==> src/rtl/mem_block_mover.sv <==
// mem_block_mover: bus initiator that copies (src -> dst) or fills (fill_val -> dst)
// a block of 32-bit words through a single-port data-memory interface.
//
// Ports:
//   clk, reset          system clock; synchronous active-high reset
//   start               one-cycle request, accepted only in IDLE
//   mode                0 = copy, 1 = fill (sampled with start)
//   src, dst            byte addresses (sampled with start)
//   len                 word count (sampled with start)
//   fill_val            fill pattern (sampled with start)
//   busy                high from the cycle after acceptance through DONE
//   done                one-cycle completion/abort pulse
//   err                 sticky abort flag, cleared by the next accepted start
//   words_done          words written so far in the current block
//   mem_rd, mem_wr      memory strobes (never both high)
//   mem_addr, mem_wdata memory address / write data
//   mem_rdata           combinational read data from memory
//
// state  | meaning
// -------+---------------------------------------------------------------
// IDLE   | waiting for start; memory port released (all outputs 0)
// CHECK  | alignment and zero-length screening of the latched operands
// READ   | copy only: read one source word into the buffer
// WRITE  | write one word (buffer or fill pattern), advance pointers
// DONE   | one-cycle done pulse, then back to IDLE

module mem_block_mover #(
    parameter int LEN_BITS = 16
) (
    input  logic                clk,
    input  logic                reset,
    input  logic                start,
    input  logic                mode,
    input  logic [31:0]         src,
    input  logic [31:0]         dst,
    input  logic [LEN_BITS-1:0] len,
    input  logic [31:0]         fill_val,
    output logic                busy,
    output logic                done,
    output logic                err,
    output logic [LEN_BITS-1:0] words_done,
    output logic                mem_rd,
    output logic                mem_wr,
    output logic [31:0]         mem_addr,
    output logic [31:0]         mem_wdata,
    input  logic [31:0]         mem_rdata
);

    typedef enum logic [2:0] {
        S_IDLE,
        S_CHECK,
        S_READ,
        S_WRITE,
        S_DONE
    } state_t;

    state_t              state, state_n;
    logic                mode_q;
    logic [31:0]         cur_src, cur_dst, fill_q, buf_q;
    logic [LEN_BITS-1:0] remaining;
    logic                err_q;
    logic [LEN_BITS-1:0] words_done_q;

    logic load, set_err, capture, advance;

    always_ff @(posedge clk) begin
        if (reset) begin
            state        <= S_IDLE;
            mode_q       <= 1'b0;
            cur_src      <= '0;
            cur_dst      <= '0;
            fill_q       <= '0;
            buf_q        <= '0;
            remaining    <= '0;
            err_q        <= 1'b0;
            words_done_q <= '0;
        end else begin
            state <= state_n;
            if (load) begin
                mode_q       <= mode;
                cur_src      <= src;
                cur_dst      <= dst;
                fill_q       <= fill_val;
                remaining    <= len;
                err_q        <= 1'b0;
                words_done_q <= '0;
            end
            if (set_err) begin
                err_q <= 1'b1;
            end
            if (capture) begin
                buf_q <= mem_rdata;
            end
            if (advance) begin
                words_done_q <= words_done_q + LEN_BITS'(1);
                remaining    <= remaining - LEN_BITS'(1);
                cur_dst      <= cur_dst + 32'd4;
                if (!mode_q) begin
                    cur_src <= cur_src + 32'd4;
                end
            end
        end
    end

    always_comb begin
        state_n   = state;
        load      = 1'b0;
        set_err   = 1'b0;
        capture   = 1'b0;
        advance   = 1'b0;
        mem_rd    = 1'b0;
        mem_wr    = 1'b0;
        mem_addr  = 32'd0;
        mem_wdata = 32'd0;

        case (state)
            S_IDLE: begin
                if (start) begin
                    load    = 1'b1;
                    state_n = S_CHECK;
                end
            end
            S_CHECK: begin
                if (cur_dst[1:0] != 2'b00 || (!mode_q && cur_src[1:0] != 2'b00)) begin
                    set_err = 1'b1;
                    state_n = S_DONE;
                end else if (remaining == '0) begin
                    state_n = S_DONE;
                end else begin
                    state_n = mode_q ? S_WRITE : S_READ;
                end
            end
            S_READ: begin
                // Peripheral space is never touched: abort before strobing.
                if (cur_src[31:28] == 4'h4) begin
                    set_err = 1'b1;
                    state_n = S_DONE;
                end else begin
                    mem_rd   = 1'b1;
                    mem_addr = cur_src;
                    capture  = 1'b1;
                    state_n  = S_WRITE;
                end
            end
            S_WRITE: begin
                if (cur_dst[31:28] == 4'h4) begin
                    set_err = 1'b1;
                    state_n = S_DONE;
                end else begin
                    mem_wr    = 1'b1;
                    mem_addr  = cur_dst;
                    mem_wdata = mode_q ? fill_q : buf_q;
                    advance   = 1'b1;
                    if (remaining == LEN_BITS'(1)) begin
                        state_n = S_DONE;
                    end else begin
                        state_n = mode_q ? S_WRITE : S_READ;
                    end
                end
            end
            S_DONE: begin
                state_n = S_IDLE;
            end
            default: begin
                state_n = S_IDLE;
            end
        endcase
    end

    assign busy       = (state != S_IDLE);
    assign done       = (state == S_DONE);
    assign err        = err_q;
    assign words_done = words_done_q;

endmodule

==> config.mk <==
export PLATFORM = asap7
export DESIGN_NAME = mem_block_mover
export DESIGN_NICKNAME = d
export VERILOG_FILES = /design/src/rtl/mem_block_mover.sv
export SDC_FILE = /design/constraint.sdc
export NUM_CORES = 1
export LEC_CHECK = 0
export ABC_AREA = 1
export BUFFER_PORTS_ARGS = -buffer_cell BUFx4_ASAP7_75t_R
export CAP_MARGIN = 5
export CORE_ASPECT_RATIO = 2
export CORE_MARGIN = 0.5
export CORE_UTILIZATION = 57
export CORNER = WC
export CTS_CLUSTER_SIZE = 30
export DETAILED_ROUTE_END_ITERATION = 16
export PLACE_DENSITY = 0.91
export SKIP_CTS_REPAIR_TIMING = 1
export SLEW_MARGIN = 20
export SYNTH_ARGS = -nofsm -noshare
export SYNTH_HDL_FRONTEND = slang
export SYNTH_SLANG_ARGS = --single-unit
export TNS_END_PERCENT = 20
==> constraint.sdc <==
# times in ps, capacitances in fF
create_clock -name clk -period 540 [get_ports clk]
set_input_delay 27 -clock clk [delete_from_list [all_inputs] [get_ports clk]]
set_output_delay 27 -clock clk [all_outputs]
set_load 0.5 [all_outputs]
==> flow_metrics.py, run 1 <==
metrics = {
    "sta": {
        "skew_ps": 9.62,
        "drv_slew": 0,
        "fmax_ghz": 1.84,
        "tns_ps": -15.0,
        "finalCritPeriodShare_pct": 101,
        "finalSetupViolCount": 5,
        "rsz0062_at_grt": "true",
        "tightest_slew_ps": 207,
        "whs_ps": 0.957,
        "setup_slack_ps": -4.10,
        "period_needed_ps": 544,
        "relSlewSlack_pct": 35.3,
        "hold_viol_final": 0,
    },
    "clock_network": {
        "root_buffer": "BUFx8",
        "path_clk_slew_ps": 20,
        "cts.path.max_buffers": 2,
        "htree_levels": 4,
        "cts_tree": "built",
        "clkSinkCount": 165,
        "clock_latency_ps": 115,
        "cts_buffers": 17,
    },
    "power": {
        "ir_drop_mv": 2.96,
        "power.density_nw_per_um2": 7400,
        "p_leak_nw": 2920,
    },
    "min_path": {
        "hp-class": "input pin to register",
    },
    "cells_and_area": {
        "design_area_um2": 206,
        "syn_to_final_growth_pct": 29.6,
        "fin_util_pct": 74.7,
        "layout.nets": 1894,
        "n_antenna_cell": 0,
        "drive_gt1_share_pct": 46.2,
    },
    "setup_path": {
        "critPathCaptureType": "output pin",
        "critPathLaunchType": "register",
        "crit_fanout": 7,
        "critPathKind": "register to output pin",
        "cp_cell_sequence": "INVx2, AND4x2, NOR2x2, BUFx12f, NAND2x1, OAI21x1, BUFx4",
        "required_ps": 513,
        "slowest_delay_ps": 95,
        "slowest_stage": "DFFHQNx1",
        "arrival_ps": 517,
    },
    "grt": {
        "overflow": 0,
        "grt_usage_pct": 14.5,
        "grt_pass1_vias": 11600,
        "grt_max_degree": 60,
        "grt_pass1_wl_um": 5780,
    },
    "synth": {
        "yosysTopAreaCellShare_pct": 30.2,
        "ys_seq_area_share_pct": 30.2,
        "ys_top_cells_by_area": "DFFHQNx1, NAND2x1, NOR2x1, AOI21x1, OA21x2",
        "synth_cell_types": 37,
        "synth-seq-cells": 165,
        "ys.warnings.count": 1,
        "yosys.area.top_type": "DFFHQNx1",
        "synthTopCellsByCount": "DFFHQNx1, NAND2x1, NOR2x1",
        "postSynthCellCount": 1374,
        "dominantRegCellSynth": "DFFHQNx1",
        "syn_nets": 1522,
        "ys_async_sr_fraction_pct": 0,
        "syn_area_um2": 159,
        "synth_area_per_cell_um2": 0.116,
    },
    "placed_design": {
        "gp_congestion": 0.585,
        "postPlaceCellArea_um2": 178,
        "dp_hpwl_um": 2890,
        "port-buffer-count": 232,
    },
    "die": {
        "start_util_pct": 57.6,
        "die_area_um2": 316,
        "die_h_um": 24.6,
        "io_pins": 233,
        "rows": 87,
        "coreArea_um2": 277,
        "die_w_um": 12.8,
    },
    "route": {
        "wl_m3_um": 2350,
        "dr.pass1.iters": 4,
        "vias": 13800,
        "wl_m2_um": 1220,
        "drtIter0Drc": 289,
        "wirelength_um": 4250,
        "route.antenna.remaining_nets": 0,
        "detail_route.wl_per_cell_um": 2.20,
        "avgViaCountPerCell": 7.13,
        "routed-wl-m4_um": 455,
        "drc": 0,
    },
    "outcome": {
        "violations": "negative setup slack",
        "status": "finished, violations left",
    },
    "job": {
        "drv_cap": 0,
    },
}
==> report_power, final <==
part | internal [mW] | switching, mW
registers | 0.441 | 0.0908
clock network | 0.228 | 0.125
logic | 0.293 | 0.346
==> sequential cells by signal, summed over array words and instances, names as in the netlist <==
name        flops
cur_dst        32
buf_q          32
state           3
remaining      16
err             1
cur_src        32
mode_q          1
fill_q         32
words_done     16
==> metal layers <==
layer  track usage (%)  up-vias  share of wire, %
M1                   -     5266                 -
M2                27.8     7263                29
M3                33.1     1070                55
M4                4.19      184                11
M5                4.54        6               4.9
M6                   0        2              0.19
M7                   0        -             0.071
==> cell families after synthesis <==
logic type / share of synthesized area (%)
xor gates and xnor gates: 0.805
buffers and inverters: 11.6
DFF: 30.2
and+or+nand+nor: 28.5
AOI/OAI and AO/OA: 28.9
==> layout make-up <==
type | instances | area (um2)
clock inverter | 6 | 0.554
inverter | 134 | 6.21
tap | 174 | 5.07
clock buffer | 26 | 7.26
sequential | 165 | 48.1
timing repair buffer | 512 | 45.8
fill | 1101 | 70.0
multi-input combinational | 916 | 93.5
==> placed cells by master (no fill, tap or decap), types with 9 or more instances in the layout <==
master    count
AO32x1       18
AO21x1       75
NAND3x1       9
AND4x1        9
OAI21x1      32
OA211x2      67
NAND2x1     164
AND2x2       48
BUFx2       260
BUFx16f      18
DFFHQNx1    164
INVx1       120
AOI22x1      17
AOI21x1      91
AND3x1       48
NAND2x2       9
OR4x1         9
AND2x4       10
OR3x1        24
BUFx4f       12
NOR2x1      145
BUFx4       224
OA21x2       98
==> path summary, 6_finish.rpt <==
| kind | slack [ps] | end | startpoint | cells past startpoint |
|---|---|---|---|---|
| setup reg to reg | 3 | cur_src[26] | cur_dst[30] | 8 |
| hold reg to reg | 96 | words_done[1] | words_done[1] | 1 |
| hold / removal | 1 | remaining[1] | len[1] | 4 |
| setup / recovery | -4 | mem_addr[16] | cur_dst[30] | 7 |
==> per-stage QoR <==
step           setup WS [ps]  cells  total power, mW
2_1_floorplan            110   1374             1.07
3_5_place_dp            57.0   1646             1.13
5_1_grt                -12.9   1933             1.57
4_1_cts                -53.8   1678             1.48
3_3_place_gp            65.9   1646             1.12
6_report               -4.10   1933             1.53
==> worst max-delay path, delay by kind of cell, from the launching register on <==
family / cells / cell delay, ps
DFF: 1 / 95
AOI/OAI and AO/OA: 1 / 28
and+or+nand+nor: 3 / 159
buffers and inverters: 3 / 115
Note: power is estimated with default switching activity, not from simulation.
==> inputs of run 2 (changes only) <==
- CORE_UTILIZATION: 57 -> 58
- CTS_BUF_LIST: unset -> BUFx4_ASAP7_75t_R
- PLACE_DENSITY: 0.91 -> 0.92
==> flow_metrics.py, run 2 (same netlist as run 1, synthesis figures left out) <==
metrics = {
    "sta": {
        "period_needed_ps": 554,
        "finalCritPeriodShare_pct": 103,
        "relSlewSlack_pct": 20.5,
        "finalSetupViolCount": 42,
        "skew_ps": 8.91,
        "hold_viol_final": 0,
        "fmax_ghz": 1.81,
        "rsz0062_at_grt": "true",
        "drv_slew": 0,
        "tightest_slew_ps": 254,
        "setup_slack_ps": -13.7,
    },
    "clock_network": {
        "cts_buffers": 17,
        "path_clk_slew_ps": 45,
        "cts.path.max_buffers": 2,
        "clkSinkCount": 165,
        "root_buffer": "BUFx4",
        "htree_levels": 4,
        "clock_latency_ps": 121,
        "cts_tree": "built",
    },
    "cells_and_area": {
        "fill_cells": 1031,
        "mostFrequentLayoutCells": "BUFx2, BUFx4, DFFHQNx1, NAND2x1, NOR2x1",
        "drive_gt1_share_pct": 48.9,
        "layout_commonest_cell": "BUFx2",
        "area.sequential_um2": 48.1,
        "final_cells": 2018,
        "syn_to_final_growth_pct": 32.4,
        "n_antenna_cell": 0,
        "multi_input_area_um2": 93.3,
        "layout.nets": 1981,
    },
    "setup_path": {
        "crit_fanout": 6,
        "arrival_ps": 527,
        "worstRegToRegCells": 10,
        "critPathKind": "register to output pin",
        "critPathLaunchType": "register",
        "critPathCaptureType": "output pin",
        "required_ps": 513,
    },
    "placed_design": {
        "dp_hpwl_um": 2910,
        "port-buffer-count": 232,
        "gp_congestion": 0.590,
        "dp_slack_ps": 53.4,
        "place_inst": 1645,
    },
    "route": {
        "avgViaCountPerCell": 7.28,
        "drc": 0,
        "wirelength_um": 4690,
        "route.antenna.remaining_nets": 0,
        "vias": 14700,
        "drtIter0Drc": 302,
        "detail_route.wl_per_cell_um": 2.33,
        "dr.pass1.iters": 4,
    },
    "min_path": {
        "hp-class": "input pin to register",
        "holdPathStages": 5,
    },
    "die": {
        "die_w_um": 12.7,
        "rows": 86,
        "die_area_um2": 311,
        "io_pins": 233,
        "coreArea_um2": 271,
        "start_util_pct": 58.8,
        "die_h_um": 24.4,
    },
    "outcome": {
        "violations": "negative setup slack",
        "status": "finished, violations left",
    },
    "grt": {
        "grt_pass1_vias": 11700,
        "grt_usage_pct": 15.0,
        "overflow": 0,
        "grt_max_degree": 69,
        "grt_pass1_wl_um": 5900,
    },
    "job": {
        "drv_cap": 0,
    },
    "power": {
        "power.density_nw_per_um2": 6550,
        "ir_drop_mv": 2.32,
        "p_leak_nw": 3020,
    },
}
## run 2: changes by cell type in the layout (fill, tap and decap cells not counted), moves of 6 or more
cell	before	now
BUFx6f	3	32
BUFx2	260	338
BUFx4	224	211
BUFx16f	18	1
BUFx4f	12	20
BUFx12f	1	7
INVx4	2	8
## run 2: layer usage
metal / GRT usage, % / wire (um) / share of wire [%]
M2: 29.3 / 1340 / 28
M6: 0 / 0 / 0
M7: 0 / 0 / 0
M4: 3.64 / 512 / 11
M5: 4.32 / 237 / 5.0
M3: 35.0 / 2610 / 56
## run 2: through the flow
stage / instance area (um2) / setup TNS, ps / hold slack [ps] / utilization, % / power [mW]
floorplan: 159 / 0 / 37.2 / - / 1.07
global placement: 179 / 0 / 77.5 / 65.9 / 1.12
detailed placement: 179 / 0 / 78.8 / 65.9 / 1.13
CTS: 182 / -2774 / -57.3 / 67.3 / 1.29
global route: 211 / -1281 / -0.630 / 77.9 / 1.42
finish: 211 / -265 / 7.38 / 77.9 / 1.38
## run 2: path summary, 6_finish.rpt
path | slack (ps) | startpoint | to
worst max-delay path | -14 | state[0] | mem_wdata[14]
worst min-delay path | 7 | len[6] | remaining[6]
worst max register to register | -6 | state[0] | cur_dst[31]
worst min register to register | 95 | words_done[1] | words_done[1]
## run 2: final cells by class
type                    count  share of cell area (%)
inverters                 134                    2.94
repair buffers            600                    25.8
clock inverters            15                    1.01
multi-input cells         915                    44.2
well taps                 172                    2.38
clock buffers              17                   0.822
flip-flops and latches    165                    22.8
## run 2: power breakdown
| part | total, mW | leakage, nW | internal, mW | switching, mW |
|---|---|---|---|---|
| Clock | 0.177 | 53.3 | 0.0583 | 0.118 |
| Sequential | 0.528 | 446 | 0.436 | 0.0907 |
| Combinational | 0.678 | 2530 | 0.313 | 0.362 |
| Total | 1.38 | 3020 | 0.808 | 0.571 |
## run 2: critical path, stage by stage, from the launching register on
cell      delay (ps)
DFFHQNx1         100
INVx1             32
AND3x4            51
INVx4             15
NOR2x2            41
BUFx6f            53
BUFx10            41
OA21x2            33
BUFx4             35
==> inputs of run 3 (changes only) <==
- HOLD_SLACK_MARGIN: unset -> 12.0
==> flow_metrics.py, run 3 (same netlist as run 1, synthesis figures left out) <==
metrics = {
    "power": {
        "switching_share_pct": 41.0,
        "power.density_nw_per_um2": 6650,
        "p_int_mw": 0.835,
        "p_leak_nw": 3110,
        "ir_drop_mv": 2.40,
        "switching_power_mw": 0.583,
        "seqPwrFrac_pct": 37.1,
        "clock_power_share_pct": 12.5,
        "power_frac_comb_pct": 50.4,
    },
    "die": {
        "start_util_pct": 58.8,
        "io_pins": 233,
        "die_h_um": 24.4,
        "coreArea_um2": 271,
        "die_w_um": 12.7,
        "die_area_um2": 311,
        "rows": 86,
    },
    "route": {
        "wl_m2_um": 1320,
        "route.antenna.remaining_nets": 0,
        "vias": 14700,
        "wirelength_um": 4730,
        "top_layer": "M5",
        "wl_m3_um": 2650,
        "drc": 0,
        "detail_route.wl_per_cell_um": 2.30,
        "dr.pass1.iters": 4,
        "avgViaCountPerCell": 7.16,
        "drtIter0Drc": 248,
        "routed-wl-m4_um": 525,
    },
    "clock_network": {
        "cts.path.max_buffers": 2,
        "clkSinkCount": 165,
        "cts_tree": "built",
        "cts_buffers": 17,
        "clock_latency_ps": 121,
        "path_clk_slew_ps": 44,
        "root_buffer": "BUFx4",
        "htree_levels": 4,
    },
    "sta": {
        "whs_ps": -23.3,
        "tns_ps": -196,
        "setup_slack_ps": -12.7,
        "drv_slew": 0,
        "relSlewSlack_pct": 11.1,
        "hold_viol_final": 18,
        "rsz0062_at_grt": "true",
        "tightest_slew_ps": 284,
        "skew_ps": 9.40,
        "finalCritPeriodShare_pct": 102,
        "fmax_ghz": 1.81,
        "finalSetupViolCount": 29,
        "period_needed_ps": 553,
    },
    "grt": {
        "grt_max_degree": 69,
        "grt_pass1_wl_um": 5900,
        "grt_pass1_vias": 11700,
        "overflow": 0,
        "grt_usage_pct": 15.0,
    },
    "setup_path": {
        "endpoint": "mem_addr[21]",
        "critPathLaunchType": "register",
        "r2r_slack_ps": -1,
        "crit_fanout": 7,
        "reg2reg_to": "cur_dst[29]",
        "startpoint": "cur_dst[30]",
        "required_ps": 513,
        "critPathCaptureType": "output pin",
        "arrival_ps": 526,
        "critPathKind": "register to output pin",
        "worstRegToRegCells": 9,
        "regToRegStartpoint": "cur_dst[30]",
    },
    "min_path": {
        "hp-class": "input pin to register",
    },
    "cells_and_area": {
        "mostFrequentLayoutCells": "BUFx2, BUFx4, DFFHQNx1, NAND2x1, NOR2x1",
        "syn_to_final_growth_pct": 34.1,
        "layout.nets": 2019,
        "drive_gt1_share_pct": 49.9,
        "layout_commonest_cell": "BUFx2",
        "fill_cells": 1027,
        "area.sequential_um2": 48.1,
        "multi_input_area_um2": 93.3,
        "n_antenna_cell": 0,
    },
    "job": {
        "drv_cap": 0,
    },
    "placed_design": {
        "gp_congestion": 0.590,
        "dp_hpwl_um": 2910,
        "port-buffer-count": 232,
    },
    "outcome": {
        "status": "finished, violations left",
        "violations": "negative hold slack, negative setup slack",
    },
}
run 3: area by class of cell:
cell class / instances / area share, %
clock buffer: 17 / 0.812
timing repair buffer: 638 / 26.8
clock inverter: 15 / 0.996
multi-input combinational: 915 / 43.6
inverter: 134 / 2.91
tap: 172 / 2.35
sequential: 165 / 22.5
run 3: worst min-delay path by stage:
stage | slack, ps | start | end | depth (start not counted)
3_5_place_dp | 79 | dst[29] | cur_dst[29] | 3
4_1_cts | -57 | len[12] | remaining[12] | 3
5_1_grt | -31 | len[2] | remaining[2] | 4
2_1_floorplan | 37 | len[12] | remaining[12] | 2
6_report | -23 | dst[26] | cur_dst[26] | 4
3_3_place_gp | 77 | dst[4] | cur_dst[4] | 3
run 3: routing by layer:
layer	global-route usage, %	up-vias
M1	-	5515
M3	35.0	1301
M6	0	0
M4	3.64	175
M2	29.3	7732
M5	4.32	0
M7	0	-
run 3: power groups by stage:
stage	Clock [mW]	Combinational (mW)	Sequential, mW
after global routing	0.186	0.740	0.532
after floorplan	0	0.551	0.523
after global placement	0	0.585	0.535
final	0.178	0.716	0.528
after detailed placement	0	0.592	0.537
after CTS	0.176	0.595	0.524
run 3: worst max-delay path: stages, from the launching register on:
cell	delay [ps]
DFFHQNx1	101
INVx2	21
AND4x2	65
NOR2x2	46
BUFx4f	52
AND2x2	43
AO21x1	36
BUFx4	39
run 3: stage by stage:
step           std cells  util, %  cell area [um2]  worst slack, ps  power [mW]
6_report            2056     78.9              214            -12.7        1.42
5_1_grt             2056     78.9              214            -30.1        1.46
4_1_cts             1677     67.3              182            -75.8        1.29
3_5_place_dp        1645     65.9              179             53.4        1.13
3_3_place_gp        1645     65.9              179             60.3        1.12
2_1_floorplan       1374        -              159              110        1.07
